## src/rtl/fifo_reader_if.sv

```systemverilog
// fifo_reader_if: upstream FIFO read port, downstream valid/ready output, flush and status.
interface fifo_reader_if #(
    parameter int WORD_SIZE = 32,
    parameter int CNT_WIDTH = 16
);
    logic                 fifo_empty;
    logic [WORD_SIZE-1:0] fifo_data;
    logic                 fifo_rd_en;
    logic                 out_valid;
    logic                 out_ready;
    logic [WORD_SIZE-1:0] out_data;
    logic                 flush;
    logic [CNT_WIDTH-1:0] pop_count;
    logic                 busy;
    modport master (
        input  fifo_empty, fifo_data, out_ready, flush,
        output fifo_rd_en, out_valid, out_data, pop_count, busy
    );
    modport slave (
        output fifo_empty, fifo_data, out_ready, flush,
        input  fifo_rd_en, out_valid, out_data, pop_count, busy
    );
endinterface

```

## src/rtl/fifo_reader.sv

```systemverilog
// fifo_reader: pops a 1-cycle-latency upstream FIFO into a 2-entry in-order valid/ready output buffer.
module fifo_reader #(
    parameter int WORD_SIZE = 32,
    parameter int CNT_WIDTH = 16
) (
    input logic             clk,
    input logic             rst,
    fifo_reader_if.master   bus
);
    typedef enum logic [1:0] {EMPTY, ONE, TWO} occ_e;
    occ_e                 occ_q, occ_d;
    logic                 inflight_q, inflight_d;
    logic [WORD_SIZE-1:0] head_q, head_d, tail_q, tail_d;
    logic [CNT_WIDTH-1:0] cnt_q, cnt_d;
    logic                 rd_en, capture, handshake;
    // Occupancy plus the in-flight read may never exceed two words.
    assign rd_en     = !rst && !bus.flush && !bus.fifo_empty &&
                       ((occ_q == EMPTY) || (occ_q == ONE && !inflight_q));
    assign capture   = inflight_q && !bus.flush;
    assign handshake = (occ_q != EMPTY) && bus.out_ready;
    always_comb begin
        occ_d      = occ_q;
        head_d     = head_q;
        tail_d     = tail_q;
        inflight_d = rd_en;
        cnt_d      = cnt_q + CNT_WIDTH'(handshake && !bus.flush);
        case (occ_q)
            EMPTY: begin
                head_d = capture ? bus.fifo_data : head_q;
                occ_d  = capture ? ONE : EMPTY;
            end
            ONE: begin
                head_d = (capture && handshake) ? bus.fifo_data : head_q;
                tail_d = (capture && !handshake) ? bus.fifo_data : tail_q;
                occ_d  = (capture == handshake) ? ONE : (capture ? TWO : EMPTY);
            end
            TWO: begin
                head_d = handshake ? tail_q : head_q;
                tail_d = (capture && handshake) ? bus.fifo_data : tail_q;
                occ_d  = (handshake && !capture) ? ONE : TWO;
            end
            default: occ_d = EMPTY;
        endcase
        if (bus.flush) begin
            occ_d      = EMPTY;
            inflight_d = 1'b0;
        end
    end
    always_ff @(posedge clk) begin
        if (rst) begin
            occ_q      <= EMPTY;
            inflight_q <= 1'b0;
            head_q     <= '0;
            tail_q     <= '0;
            cnt_q      <= '0;
        end else begin
            occ_q      <= occ_d;
            inflight_q <= inflight_d;
            head_q     <= head_d;
            tail_q     <= tail_d;
            cnt_q      <= cnt_d;
        end
    end
    assign bus.fifo_rd_en = rd_en;
    assign bus.out_valid  = occ_q != EMPTY;
    assign bus.out_data   = head_q;
    assign bus.pop_count  = cnt_q;
    assign bus.busy       = (occ_q != EMPTY) || inflight_q;
endmodule

```

## src/flat_wrapper.sv

```systemverilog
// flat-port wrapper written by rule: the top's interface ports become plain ports
module fifo_reader_flat 
#(
    parameter int WORD_SIZE = 32,
    parameter int CNT_WIDTH = 16
)
  (clk, rst, bus_fifo_empty, bus_fifo_data, bus_out_ready, bus_flush, bus_fifo_rd_en, bus_out_valid, bus_out_data, bus_pop_count, bus_busy);
  fifo_reader_if #(.WORD_SIZE(WORD_SIZE), .CNT_WIDTH(CNT_WIDTH)) bus_i ();
  input logic clk;
  input logic rst;
  input wire logic [$bits(bus_i.fifo_empty)-1:0] bus_fifo_empty;
  input wire logic [$bits(bus_i.fifo_data)-1:0] bus_fifo_data;
  input wire logic [$bits(bus_i.out_ready)-1:0] bus_out_ready;
  input wire logic [$bits(bus_i.flush)-1:0] bus_flush;
  output wire logic [$bits(bus_i.fifo_rd_en)-1:0] bus_fifo_rd_en;
  output wire logic [$bits(bus_i.out_valid)-1:0] bus_out_valid;
  output wire logic [$bits(bus_i.out_data)-1:0] bus_out_data;
  output wire logic [$bits(bus_i.pop_count)-1:0] bus_pop_count;
  output wire logic [$bits(bus_i.busy)-1:0] bus_busy;
  assign bus_i.fifo_empty = bus_fifo_empty;
  assign bus_i.fifo_data = bus_fifo_data;
  assign bus_i.out_ready = bus_out_ready;
  assign bus_i.flush = bus_flush;
  assign bus_fifo_rd_en = bus_i.fifo_rd_en;
  assign bus_out_valid = bus_i.out_valid;
  assign bus_out_data = bus_i.out_data;
  assign bus_pop_count = bus_i.pop_count;
  assign bus_busy = bus_i.busy;
  fifo_reader #(.WORD_SIZE(WORD_SIZE), .CNT_WIDTH(CNT_WIDTH)) u_core (.clk(clk), .rst(rst), .bus(bus_i));
endmodule
```

## config.mk

```make
export PLATFORM = ihp-sg13g2
export DESIGN_NAME = fifo_reader_flat
export DESIGN_NICKNAME = d
export VERILOG_FILES = /design/src/rtl/fifo_reader_if.sv /design/src/rtl/fifo_reader.sv /design/src/flat_wrapper.sv
export SDC_FILE = /design/constraint.sdc
export NUM_CORES = 1
export LEC_CHECK = 0
export ABC_CLOCK_PERIOD_IN_PS = 1390
export BUFFER_PORTS_ARGS = -buffer_cell sg13g2_buf_1
export CORE_UTILIZATION = 40
export CTS_BUF_LIST = sg13g2_buf_4 sg13g2_buf_8
export CTS_CLUSTER_SIZE = 7
export DETAILED_ROUTE_END_ITERATION = 10
export HOLD_SLACK_MARGIN = 0.06
export PLACE_DENSITY_LB_ADDON = 0.08
export SETUP_SLACK_MARGIN = 0.02
export SYNTH_ARGS = -nofsm -noshare
export SYNTH_HDL_FRONTEND = slang
export SYNTH_SLANG_ARGS = --single-unit
export TNS_END_PERCENT = 20
```

## constraint.sdc

```tcl
create_clock -name clk -period 1.39 [get_ports clk]
set_input_delay 0.278 -clock clk [delete_from_list [all_inputs] [get_ports clk]]
set_output_delay 0.278 -clock clk [all_outputs]
set_load 0.005 [all_outputs]
```

Word-level counts from Yosys, hierarchy flattened
Index checks and enable logic that the tools add are counted.
{"block": "classes", "n_shift": 0, "bitwise": 0, "n_addsub": 1, "mul": 0, "muxes": 11, "n_reduce_logical": 25, "n_lt_le_gt_ge": 0, "div_mod_pow": 0, "n_eq_ne": 8}
{"cell": "32-bit two-way mux", "count": 4}
{"cell": "32-bit case mux with 3 select lines", "count": 1}
{"cell": "32-bit case mux with 2 select lines", "count": 1}
{"cell": "16-bit by 1-bit adder with 16-bit output", "count": 1}
{"cell": "1-bit logical AND", "count": 10}
{"cell": "1-bit zero test", "count": 6}
{"cell": "2-bit two-way mux", "count": 3}
{"cell": "2-bit by 1-bit != test with 1-bit output, second input constant", "count": 3}
{"cell": "2-bit case mux with 3 select lines", "count": 1}
{"cell": "2-bit != test, second input constant", "count": 2}
{"cell": "4-bit AND reduction", "count": 1}
{"cell": "2-bit nonzero test", "count": 2}
{"cell": "3-bit AND reduction", "count": 1}
{"cell": "3-bit nonzero test", "count": 1}
{"cell": "2-bit by 1-bit equality test with 1-bit output, second input constant", "count": 1}
{"cell": "2-bit equality test, second input constant", "count": 1}
{"cell": "2-bit zero test", "count": 1}
{"cell": "1-bit logical OR", "count": 2}
{"cell": "2-bit OR reduction", "count": 1}
{"cell": "1-bit equality test", "count": 1}
{"cell": "1-bit two-way mux", "count": 1}
{"block": "totals", "mem_bits_ro": 0, "output_inout_bits": 51, "n_memories": 0, "elab_cells": 50, "latchBits": 0, "ramBits": 0, "ff_bits": 83, "in_bits": 37}

Longest topological paths before layout
Gate-level depths: netlist of the first run.
{"block": "depth", "word_depth": 6, "ltp_mapped": 8, "mapped_depth_nobuf": 4}

Least setup slack after synthesis of the first run
OpenSTA, ideal clock, no wires.
{"block": "synth_path", "kind": "input port to flip-flop", "start": "input bus_out_ready", "end": "register u_core.cnt_q[15], in the netlist u_core.bus.pop_count[15]", "n_path_buf": 2, "stages": 6, "t_arrival_ps": 1016, "setup_slack_ps": 253, "required_ps": 1268, "setup_ps": 122, "cell_sequence": "buf_16 -> nor2b_2 -> nand4_1 -> buf_1 -> nor3_1 -> mux2_1"}
{"block": "synth_between", "elab_chain_cells": 3}
{"item": "from (decl)", "line_no": "flat_wrapper.sv:13", "source": "input wire logic [$bits(bus_i.out_ready)-1:0] bus_out_ready;"}
{"item": "1-bit logical AND", "line_no": "fifo_reader.sv:20", "source": "assign handshake = (occ_q != EMPTY) && bus.out_ready;"}
{"item": "1-bit logical AND", "line_no": "fifo_reader.sv:26", "source": "cnt_d = cnt_q + CNT_WIDTH'(handshake && !bus.flush);"}
{"item": "16-bit by 1-bit adder with 16-bit output", "line_no": "fifo_reader.sv:26"}
{"item": "to (signal assigned)", "line_no": "fifo_reader.sv:61", "source": "cnt_q <= cnt_d;"}
{"item": "to (decl)", "line_no": "fifo_reader.sv:14", "source": "logic [CNT_WIDTH-1:0] cnt_q, cnt_d;"}
No other way between the ends.
A chain may end at the register's enable or synchronous reset.

Final worst setup path of the first run
{"block": "layout_path", "start": "register u_core.occ_q[1]", "end": "output bus_fifo_rd_en"}
{"block": "layout_between", "elab_chain_cells": 4, "word_cells_on_any_way": 5, "classes_between": "1 x eq/ne; 4 x reduce/logical"}
{"item": "from (decl)", "line_no": "fifo_reader.sv:11", "source": "occ_e occ_q, occ_d;"}
{"item": "from (signal assigned)", "line_no": "fifo_reader.sv:51", "source": "occ_q <= EMPTY;"}
{"item": "from (signal assigned)", "line_no": "fifo_reader.sv:57", "source": "occ_q <= occ_d;"}
{"item": "2-bit by 1-bit equality test with 1-bit output", "line_no": "fifo_reader.sv:18", "source": "((occ_q == EMPTY) || (occ_q == ONE && !inflight_q));"}
{"item": "1-bit logical AND", "line_no": "fifo_reader.sv:18"}
{"item": "1-bit logical OR *", "line_no": "fifo_reader.sv:18"}
{"item": "1-bit logical AND *", "line_no": "fifo_reader.sv:17", "source": "assign rd_en = !rst && !bus.flush && !bus.fifo_empty &&"}
{"item": "to (decl)", "line_no": "flat_wrapper.sv:15", "source": "output wire logic [$bits(bus_i.fifo_rd_en)-1:0] bus_fifo_rd_en;"}
Mark *: on every way between the ends. The rest lies on a longest branch, timed or not.

==> flow_summary_export.csv, run 1 <==
group,metric,value,unit
global_route,globalRouteOverflowTotal,0,
route,drt.antenna.violating_nets,0,
sta,max_freq,0.787,GHz
sta,max-slew-margin-rel,87.1,%
power_and_ir_drop,netSwitchingPower,0.809,mW
power_and_ir_drop,finalPower,5.09,mW
clocking,clock_insertion_delay_at_the_later_pin_of_the_skew_report,230,ps
die,core_area,18900,µm²
sta,rsz0062_at_grt,"yes",
power_and_ir_drop,clock_power_share,31.0,%
yosys,ys_seq_elements,83,
die,design.die.area,30600,µm²
sta,pins_over_their_fanout_limit,1,
sta,setup_total_negative_slack,0,ps
clocking,cts-htree-levels,4,
final_layout,drive_gt1_share,7.33,%
die,starting_utilization_of_the_core_area,41.3,%
setup_path,timing.critical_path.to_type,"output port",
yosys,postSynthCellCount,464,
power_and_ir_drop,seq_power_share,64.6,%
clocking,setup_repair_bufs_after_cts,0,
power_and_ir_drop,power_switching_share,15.9,%
clocking,cts_made_buffers,17,
global_route,first_pass_grt_wire_length,26200,µm
clocking,ctsRootBufferMaster,"buf_8",
die,num_rows,36,
sta,timing.final.crit_period,1270,ps
clocking,path_clk_slew,30,ps
setup_path,regToRegSetupSlack,150,ps
sta,report.final.slew_viol_count,0,
die,pin_count,88,
setup_path,arrival,990,ps
route,wl_per_cell,24.1,µm
placement,place.gp.congestion,0.520,
yosys,postSynthAreaPerCell,16.9,µm²
power_and_ir_drop,leakagePower,614,nW
global_route,track_usage,7.50,%
global_route,antenna_found_initial,0,
sta,tcrit_tclk_final,91.5,%
route,drt-vias-per-instance,5.66,
final_layout,design_area,9670,µm²
setup_path,crit_path_start_kind,"flip-flop",
yosys,synthesis.yosys.warnings,1,
route,first_pass_iters,4,
sta,worst_slack_setup_final,119,ps
final_layout,antennaDiodeCount,0,
power_and_ir_drop,power.internal,4.28,mW
placement,numPortBuffers,87,
power_and_ir_drop,peakVddDrop,7660,µV
route,route.detailed.drc,0,
yosys,synthesis.area,7830,µm²
sta,timing_worst_slew_pin_value,324,ps
run,max_cap_violations,0,
die,tapCellCount,0,
die,floorplan.die.width,175,µm
clocking,clock_sinks,83,
min_path,min-delay-path-class,"input port to flip-flop",
clocking,tritoncts,"built",
setup_path,critical_path_required,1110,ps
clocking,clock_tree.buffer_depth,2,
sta,setup-violations-final,0,
yosys,sequential_element_share_of_the_synthesized_area,51.9,%
placement,placed_area,9200,µm²
placement,place_worst_setup_slack,98.0,ps
setup_path,timing.critical_path.fanout_max,8,
global_route,grt_pass1_vias,4067,
route,drtIter0Drc,152,
power_and_ir_drop,power_density,526,nW/µm²
status,failed_checks,"max-fanout violations",
power_and_ir_drop,comb_power_share,4.4,%
global_route,grt_start_max_net_pins,17,
final_layout,flow.area_growth_from_synthesis,23.5,%
sta,final-hold-violation-count,0,
die,die_h,175,µm
route,drt-total-wl,16400,µm
route,via_count,3858,
sta,hold_slack,229,ps
final_layout,design.final.nets,708,
clocking,cts.hold.buffers_added,0,
yosys,post_synth_num_cell_types,35,
setup_path,critical_path_class,"flip-flop to output port",
status,status,"finished, violations left",
sta,finalClockSkew,3.84,ps
placement,hpwl,12900,µm
routing by layer:
layer	vias to the layer above	wire length, µm	track usage [%]
Metal1	2096	-	-
Metal2	1695	8390	18.0
Metal3	67	7650	12.4
Metal4	0	397	0.251
Metal5	-	0	0
final cells by class:
cell class                 count  area, µm²
multi-input combinational    319       3190
sequential                    83       4070
clock buffer                  17        401
inverter                       4       21.8
tie                           83        602
timing repair buffer         163       1320
fill                        1136       9270
clock inverter                13       70.8
cells in the mapped netlist:
| master | instances | share of area, % |
|---|---|---|
| dfrbpq_1 | 83 | 52 |
| nor3_1 | 67 | 7.8 |
| o21ai_1 | 43 | 5.0 |
| a21oi_1 | 39 | 4.5 |
| nand3_1 | 39 | 4.5 |
| buf_1 | 36 | 3.3 |
| and2_1 | 35 | 4.1 |
| a221oi_1 | 32 | 5.9 |
| buf_2 | 17 | 2.0 |
| nor2_1 | 9 | 0.83 |
| nand2_1 | 6 | 0.56 |
| nand2b_1 | 6 | 0.70 |
| nor2b_1 | 5 | 0.58 |
| xor2_1 | 5 | 0.93 |
| inv_1 | 4 | 0.28 |
| nand4_1 | 4 | 0.56 |
| a21oi_2 | 3 | 0.56 |
| a22oi_1 | 3 | 0.42 |
| or2_1 | 3 | 0.35 |
| or3_1 | 3 | 0.49 |
| or3_2 | 3 | 0.56 |
| or4_1 | 3 | 0.56 |
| and3_1 | 2 | 0.32 |
| buf_16 | 2 | 1.2 |
| nand3b_1 | 2 | 0.32 |
| a21o_1 | 1 | 0.16 |
| and4_1 | 1 | 0.19 |
| buf_4 | 1 | 0.19 |
| buf_8 | 1 | 0.30 |
| mux2_1 | 1 | 0.23 |
| nor2_2 | 1 | 0.14 |
| nor2b_2 | 1 | 0.16 |
| nor3_2 | 1 | 0.21 |
| tiehi | 1 | 0.093 |
| xnor2_1 | 1 | 0.19 |
flip-flops by register name, summed over array words and instances, names as in the netlist:
| name | cells |
|---|---|
| u_core.occ_q | 2 |
| u_core.inflight_q | 1 |
| u_core.bus.pop_count | 16 |
| u_core.bus.out_data | 32 |
| u_core.tail_q | 32 |
worst max-delay path, stage by stage (launching register included):
cell and delay [ps]:
dfrbpq_1 180, buf_2 110, buf_1 90, or4_1 210, a21oi_1 80, buf_1 110
power groups by stage:
stage               clock network [mW]  registers, mW  logic (mW)
finish                            1.58           3.29       0.225
global route                      1.72           3.29       0.256
global placement                     0           3.32       0.224
detailed placement                   0           3.32       0.223
floorplan                            0           3.32       0.141
CTS                               1.62           3.29       0.224
path summary, 6_finish.rpt:
path | startpoint | endpoint | cells past startpoint
min reg2reg | u_core.tail_q[30]$_SDFFE_PP0P_ | u_core.tail_q[30]$_SDFFE_PP0P_ | 2
max reg2reg | u_core.occ_q[0]$_SDFF_PP0_ | u_core.tail_q[17]$_SDFFE_PP0P_ | 7
max | u_core.occ_q[1]$_SDFF_PP0_ | bus_fifo_rd_en | 5
min | bus_fifo_data[15] | u_core.tail_q[15]$_SDFFE_PP0P_ | 3
per-stage QoR:
step	instances	utilization, %
2_1_floorplan	546	-
3_3_place_gp	652	48.6
3_5_place_dp	652	48.6
4_1_cts	682	51.1
5_1_grt	682	51.1
6_report	682	51.1
layout by cell type (no fill, tap or decap), drive strengths merged, types with 17 or more instances in the layout:
cell | netlist | layout
a221oi | 32 | 32
buf | 57 | 180
dfrbpq | 83 | 83
and2 | 35 | 35
nand3 | 39 | 39
o21ai | 43 | 43
tiehi | 1 | 83
nor3 | 68 | 68
a21oi | 42 | 42
inv | 4 | 17
timing repair:
item                                    in CTS  in global routing
resized for setup                            0                  1
hold endpoints to repair                     0                  0
endpoints found under the setup margin       0                  3
cells by family (layout without fill, tap and decap cells):
family                    count (synthesis)  after routing  share of synthesized area [%]
muxes                                     1              1                          0.232
other                                     1             83                         0.0927
buffers and inverters                    61            197                           7.23
and+or+nand+nor                         191            191                           22.8
xor gates and xnor gates                  6              6                           1.11
DFF                                      83             83                           51.9
AOI/OAI and AO/OA                       121            121                           16.6
(Power assumes the default switching activity.)
==> run 2: changes to the inputs <==
--- a/config.mk
+++ b/config.mk
@@ -7,7 +7,7 @@
 export LEC_CHECK = 0
 export ABC_CLOCK_PERIOD_IN_PS = 1390
 export BUFFER_PORTS_ARGS = -buffer_cell sg13g2_buf_1
-export CORE_UTILIZATION = 40
+export CORE_UTILIZATION = 57
 export CTS_BUF_LIST = sg13g2_buf_4 sg13g2_buf_8
 export CTS_CLUSTER_SIZE = 7
 export DETAILED_ROUTE_END_ITERATION = 10
==> flow_summary_export.csv, run 2 (synthesis results as in run 1) <==
group,metric,value,unit
status,status,"finished, violations left",
status,failed_checks,"max-fanout violations",
final_layout,drive_gt1_share,7.49,%
global_route,track_usage,9.50,%
power_and_ir_drop,power_switching_share,15.6,%
clocking,clock_tree.buffer_depth,2,
clocking,ctsRootBufferMaster,"buf_4",
setup_path,critical_path_class,"flip-flop to output port",
final_layout,design.final.nets,707,
die,core_area,13200,µm²
route,via_count,3938,
route,drt.antenna.violating_nets,0,
sta,pins_over_their_fanout_limit,1,
die,design.die.area,23200,µm²
power_and_ir_drop,clock_power_share,30.3,%
global_route,first_pass_grt_wire_length,25900,µm
setup_path,timing.critical_path.fanout_max,8,
placement,post-place-cells,651,
setup_path,timing.critical_path.slowest_cell_delay,220,ps
setup_path,r2r.worst_path.cells,6,
power_and_ir_drop,power.internal,4.26,mW
setup_path,arrival,1020,ps
sta,final-hold-violation-count,0,
clocking,clock_insertion_delay_at_the_later_pin_of_the_skew_report,330,ps
global_route,globalRouteOverflowTotal,0,
clocking,path_clk_slew,30,ps
setup_path,crit_path_start_kind,"flip-flop",
setup_path,crit_path_end,"bus_busy",
power_and_ir_drop,comb_power_share,4.5,%
clocking,cts_made_buffers,17,
sta,finalClockSkew,4.66,ps
final_layout,flow.area_growth_from_synthesis,23.1,%
route,drt-total-wl,15900,µm
setup_path,critical_path_required,1110,ps
setup_path,worst_r2r_startpoint,"u_core.occ_q[1]$_SDFF_PP0_",
route,route.detailed.drc,0,
sta,rsz0062_at_grt,"yes",
power_and_ir_drop,finalPower,5.04,mW
sta,timing_worst_slew_pin_value,233,ps
route,drtIter0Drc,306,
final_layout,mostFrequentLayoutCells,"buf_1 (140), tiehi (83), dfrbpq_1 (81), nor3_1 (67), o21ai_1 (43)",
power_and_ir_drop,peakVddDrop,16500,µV
power_and_ir_drop,seq_power_share,65.2,%
final_layout,layout_commonest_cell,"buf_1",
sta,max_freq,0.770,GHz
die,tapCellCount,0,
setup_path,timing.critical_path.to_type,"output port",
global_route,grt_pass1_vias,4124,
sta,setup-violations-final,0,
sta,hold_slack,130,ps
power_and_ir_drop,leakagePower,273,nW
clocking,clock_sinks,83,
power_and_ir_drop,power_density,523,nW/µm²
placement,place.gp.congestion,0.516,
placement,place_worst_setup_slack,18.9,ps
route,drt-vias-per-instance,5.78,
sta,setup_total_negative_slack,0,ps
final_layout,antennaDiodeCount,0,
global_route,antenna_found_initial,0,
route,wl_per_cell,23.3,µm
sta,report.final.slew_viol_count,0,
setup_path,crit_path_cell_trace,"or2_1 -> buf_1 -> or2_1 -> buf_1",
power_and_ir_drop,netSwitchingPower,0.784,mW
sta,tcrit_tclk_final,93.5,%
min_path,min-delay-path-class,"input port to flip-flop",
die,die_h,152,µm
route,first_pass_iters,4,
placement,numPortBuffers,87,
clocking,setup_repair_bufs_after_cts,0,
setup_path,critPathTopFamily,"simple AND/OR/NAND/NOR gates",
setup_path,regToRegSetupSlack,150,ps
placement,hpwl,12500,µm
sta,timing.final.crit_period,1300,ps
die,num_rows,30,
final_layout,final_cells,681,
setup_path,cp-startpoint,"u_core.occ_q[0]$_SDFF_PP0_",
setup_path,critPathSlowestCell,"dfrbpq_2",
clocking,cts-htree-levels,4,
sta,max-slew-margin-rel,90.7,%
run,max_cap_violations,0,
die,pin_count,88,
setup_path,worstSetupPathDepth,4,
setup_path,worstReg2RegEnd,"u_core.bus.out_data[6]$_SDFFE_PP0P_",
die,starting_utilization_of_the_core_area,59.2,%
clocking,tritoncts,"built",
global_route,grt_start_max_net_pins,17,
die,floorplan.die.width,152,µm
sta,worst_slack_setup_final,90.7,ps
setup_path,cp_num_buf_inv,2,
==> run 2: cell count changes in the layout (fill, tap and decap cells not counted) <==
cell,previous run,this run
buf_1,139,140
a21oi_2,3,4
buf_8,23,20
dfrbpq_1,83,81
buf_2,17,15
a21oi_1,39,38
dfrbpq_2,0,2
buf_4,1,4
==> run 2: what timing repair did <==
item                       in CTS  in global routing
pin swaps                       0                  1
resized for setup               2                  2
setup endpoints to repair       1                  5
hold buffers                    0                  0
==> run 2: worst min path at each step <==
stage | startpoint | to | slack (ps) | cells past startpoint
2_1_floorplan | u_core.tail_q[0]$_SDFFE_PP0P_ | u_core.tail_q[0]$_SDFFE_PP0P_ | 290 | 2
3_3_place_gp | u_core.tail_q[28]$_SDFFE_PP0P_ | u_core.tail_q[28]$_SDFFE_PP0P_ | 290 | 2
3_5_place_dp | u_core.tail_q[27]$_SDFFE_PP0P_ | u_core.tail_q[27]$_SDFFE_PP0P_ | 300 | 2
4_1_cts | bus_fifo_data[29] | u_core.tail_q[29]$_SDFFE_PP0P_ | 120 | 3
5_1_grt | bus_fifo_data[27] | u_core.tail_q[27]$_SDFFE_PP0P_ | 120 | 3
6_report | bus_fifo_data[27] | u_core.tail_q[27]$_SDFFE_PP0P_ | 130 | 3
==> run 2: power groups by stage <==
stage / clock network (mW) / logic, mW / registers [mW]
6_report: 1.53 / 0.227 / 3.29
5_1_grt: 1.66 / 0.257 / 3.28
4_1_cts: 1.56 / 0.223 / 3.28
3_5_place_dp: 0 / 0.222 / 3.32
3_3_place_gp: 0 / 0.218 / 3.32
2_1_floorplan: 0 / 0.141 / 3.32
==> run 2: worst register-to-register path, stage delays in order, from the launching register on <==
cell and delay (ps):
dfrbpq_2 210, nor2b_1 170, buf_2 160, buf_1 110
buf_1 190, a221oi_1 160, nor3_1 100
==> run 2: cell type report <==
class	count	area [µm²]
repair buffers	162	1290
inverters	4	21.8
fillers	629	3580
multi-input cells	319	3200
clock buffers	17	392
clock inverters	13	70.8
tie cells	83	602
flip-flops and latches	83	4070
==> run 2: stage by stage <==
stage | utilization (%) | instance area, µm²
2_1_floorplan | - | 8430
3_3_place_gp | 69.3 | 9170
3_5_place_dp | 69.3 | 9170
4_1_cts | 72.9 | 9640
5_1_grt | 72.9 | 9640
6_report | 72.9 | 9640
==> run 2: layer usage <==
metal / wire, µm / track usage, %
Metal2: 8230 / 24.8
Metal3: 6980 / 14.5
Metal4: 671 / 0
Metal5: 0 / 0
==> run 3: changes to the inputs <==
--- a/config.mk
+++ b/config.mk
@@ -5,9 +5,9 @@
 export SDC_FILE = /design/constraint.sdc
 export NUM_CORES = 1
 export LEC_CHECK = 0
-export ABC_CLOCK_PERIOD_IN_PS = 1390
+export ABC_CLOCK_PERIOD_IN_PS = 1500
 export BUFFER_PORTS_ARGS = -buffer_cell sg13g2_buf_1
-export CORE_UTILIZATION = 57
+export CORE_UTILIZATION = 60
 export CTS_BUF_LIST = sg13g2_buf_4 sg13g2_buf_8
 export CTS_CLUSTER_SIZE = 7
 export DETAILED_ROUTE_END_ITERATION = 10
==> constraint.sdc (replaced) <==
create_clock -name clk -period 1.5 [get_ports clk]
set_input_delay 0.3 -clock clk [delete_from_list [all_inputs] [get_ports clk]]
set_output_delay 0.3 -clock clk [all_outputs]
set_load 0.005 [all_outputs]
==> flow_summary_export.csv, run 3 (synthesis results as in run 1) <==
group,metric,value,unit
setup_path,worst_r2r_startpoint,"u_core.occ_q[1]$_SDFF_PP0_",
sta,timing_worst_slew_pin_value,307,ps
sta,report.final.slew_viol_count,0,
setup_path,critical_path_class,"flip-flop to output port",
die,die_h,149,µm
placement,place.gp.congestion,0.492,
setup_path,timing.critical_path.slowest_cell_delay,200,ps
sta,setup-violations-final,0,
global_route,antenna_found_initial,0,
final_layout,flow.area_growth_from_synthesis,22.4,%
setup_path,r2r.worst_path.cells,7,
final_layout,layout_commonest_cell,"buf_1",
route,routed_length_on_metal4,685,µm
clocking,clock_sinks,83,
min_path,timing.hold.worst_endpoint,"u_core.tail_q[6]$_SDFFE_PP0P_",
route,metal3WireLength,7040,µm
die,floorplan.die.width,149,µm
route,drt.antenna.violating_nets,0,
sta,max-slew-margin-rel,87.8,%
power_and_ir_drop,power_density,489,nW/µm²
global_route,grt_start_max_net_pins,17,
sta,finalClockSkew,3.35,ps
die,design.die.area,22300,µm²
min_path,min-delay-path-class,"input port to flip-flop",
global_route,first_pass_grt_wire_length,26300,µm
route,wl_per_cell,24.1,µm
die,core_area,12500,µm²
clocking,tritoncts,"built",
route,drt-vias-per-instance,6.04,
final_layout,final_cells,682,
setup_path,timing.critical_path.to_type,"output port",
setup_path,crit_path_start_kind,"flip-flop",
die,starting_utilization_of_the_core_area,62.8,%
route,drtIter0Drc,268,
setup_path,cp_num_buf_inv,3,
clocking,cts-htree-levels,4,
die,num_rows,29,
min_path,hold_path_startpoint,"bus_fifo_data[6]",
run,max_cap_violations,0,
clocking,cts_made_buffers,17,
status,status,"finished, violations left",
route,route.detailed.drc,0,
global_route,globalRouteOverflowTotal,0,
final_layout,antennaDiodeCount,0,
power_and_ir_drop,peakVddDrop,9010,µV
die,pin_count,88,
final_layout,mostFrequentLayoutCells,"buf_1 (144), tiehi (83), dfrbpq_1 (81), nor3_1 (67), o21ai_1 (43)",
sta,pins_over_their_fanout_limit,1,
status,failed_checks,"max-fanout violations",
route,route.layer.metal2.wl,8650,µm
setup_path,critPathSlowestCell,"dfrbpq_2",
sta,setup_total_negative_slack,0,ps
route,via_count,4121,
sta,final-hold-violation-count,0,
power_and_ir_drop,finalPower,4.68,mW
final_layout,final_core_util,76.9,%
setup_path,worstReg2RegEnd,"u_core.bus.out_data[11]$_SDFFE_PP0P_",
power_and_ir_drop,leakagePower,230,nW
route,first_pass_iters,5,
placement,post-place-cells,652,
setup_path,timing.critical_path.fanout_max,7,
placement,numPortBuffers,87,
sta,max_freq,0.722,GHz
setup_path,critical_path_required,1200,ps
global_route,track_usage,10.4,%
final_layout,drive_gt1_share,6.89,%
setup_path,regToRegSetupSlack,210,ps
route,drt-total-wl,16400,µm
setup_path,arrival,1080,ps
placement,hpwl,12700,µm
die,tapCellCount,0,
sta,timing.final.crit_period,1380,ps
clocking,clock_tree.buffer_depth,2,
setup_path,crit_path_cell_trace,"buf_2 -> or2_1 -> buf_2 -> or2_1 -> buf_1",
min_path,min_delay_path_depth,3,
clocking,clock_insertion_delay_at_the_later_pin_of_the_skew_report,340,ps
clocking,path_clk_slew,40,ps
final_layout,design.final.nets,708,
setup_path,critPathTopFamily,"buffers and inverters",
sta,tcrit_tclk_final,92.3,%
global_route,grt_pass1_vias,4100,
sta,rsz0062_at_grt,"no",
clocking,ctsRootBufferMaster,"buf_4",
## run 3: changes by cell type in the layout (fill, tap and decap cells not counted), sizes merged
cell and delta:
buf +1
## run 3: worst max path at each step
| stage | from | to | slack, ps | cells past startpoint |
|---|---|---|---|---|
| after detailed placement | bus_out_ready | u_core.bus.out_data[15]$_SDFFE_PP0P_ | 70 | 7 |
| after global routing | u_core.occ_q[1]$_SDFF_PP0_ | bus_busy | 30 | 5 |
| after floorplan | bus_out_ready | u_core.bus.pop_count[15]$_SDFF_PP0_ | 340 | 6 |
| after CTS | u_core.occ_q[1]$_SDFF_PP0_ | bus_busy | 30 | 5 |
| after global placement | bus_out_ready | u_core.bus.out_data[19]$_SDFFE_PP0P_ | 130 | 7 |
| final | u_core.occ_q[1]$_SDFF_PP0_ | bus_busy | 120 | 5 |
## run 3: layout make-up
type	instances	area, µm²
Clock buffer	17	392
Clock inverter	13	70.8
Fill cell	555	2880
Inverter	4	21.8
Multi-Input combinational cell	319	3190
Sequential cell	83	4070
Tie cell	83	602
Timing Repair Buffer	163	1240
## run 3: routing by layer
metal / share of wire [%] / vias to the layer above / global-route usage (%)
Metal1: - / 2092 / -
Metal3: 43 / 162 / 15.8
Metal2: 53 / 1862 / 26.8
Metal5: 0.21 / - / 0
Metal4: 4.2 / 5 / 0.207
## run 3: repair_timing
action / 4_1_cts / 5_1_grt
setup buffers: 0 / 0
endpoints found under the setup margin: 1 / 2
hold buffers: 0 / 0
resized for setup: 1 / 5
gates cloned: 0 / 0
pin swaps: 0 / 0
## run 3: power breakdown
part	total [mW]	switching [mW]	internal, mW
Clock	1.43	0.602	0.831
Sequential	3.04	0.0116	3.03
Combinational	0.208	0.129	0.0787
## run 3: tightest hold or removal path, cell delays in order
cell and delay (ps):
buf_1 60, nand3_1 40, a21oi_1 50
## run 3: per-stage QoR
stage,setup WS (ps),area [µm²],hold WS [ps]
after global placement,133,9110,295
after detailed placement,71.2,9110,301
after floorplan,341,8430,286
after CTS,29.3,9570,135
final,115,9590,145
after global routing,30.6,9590,114
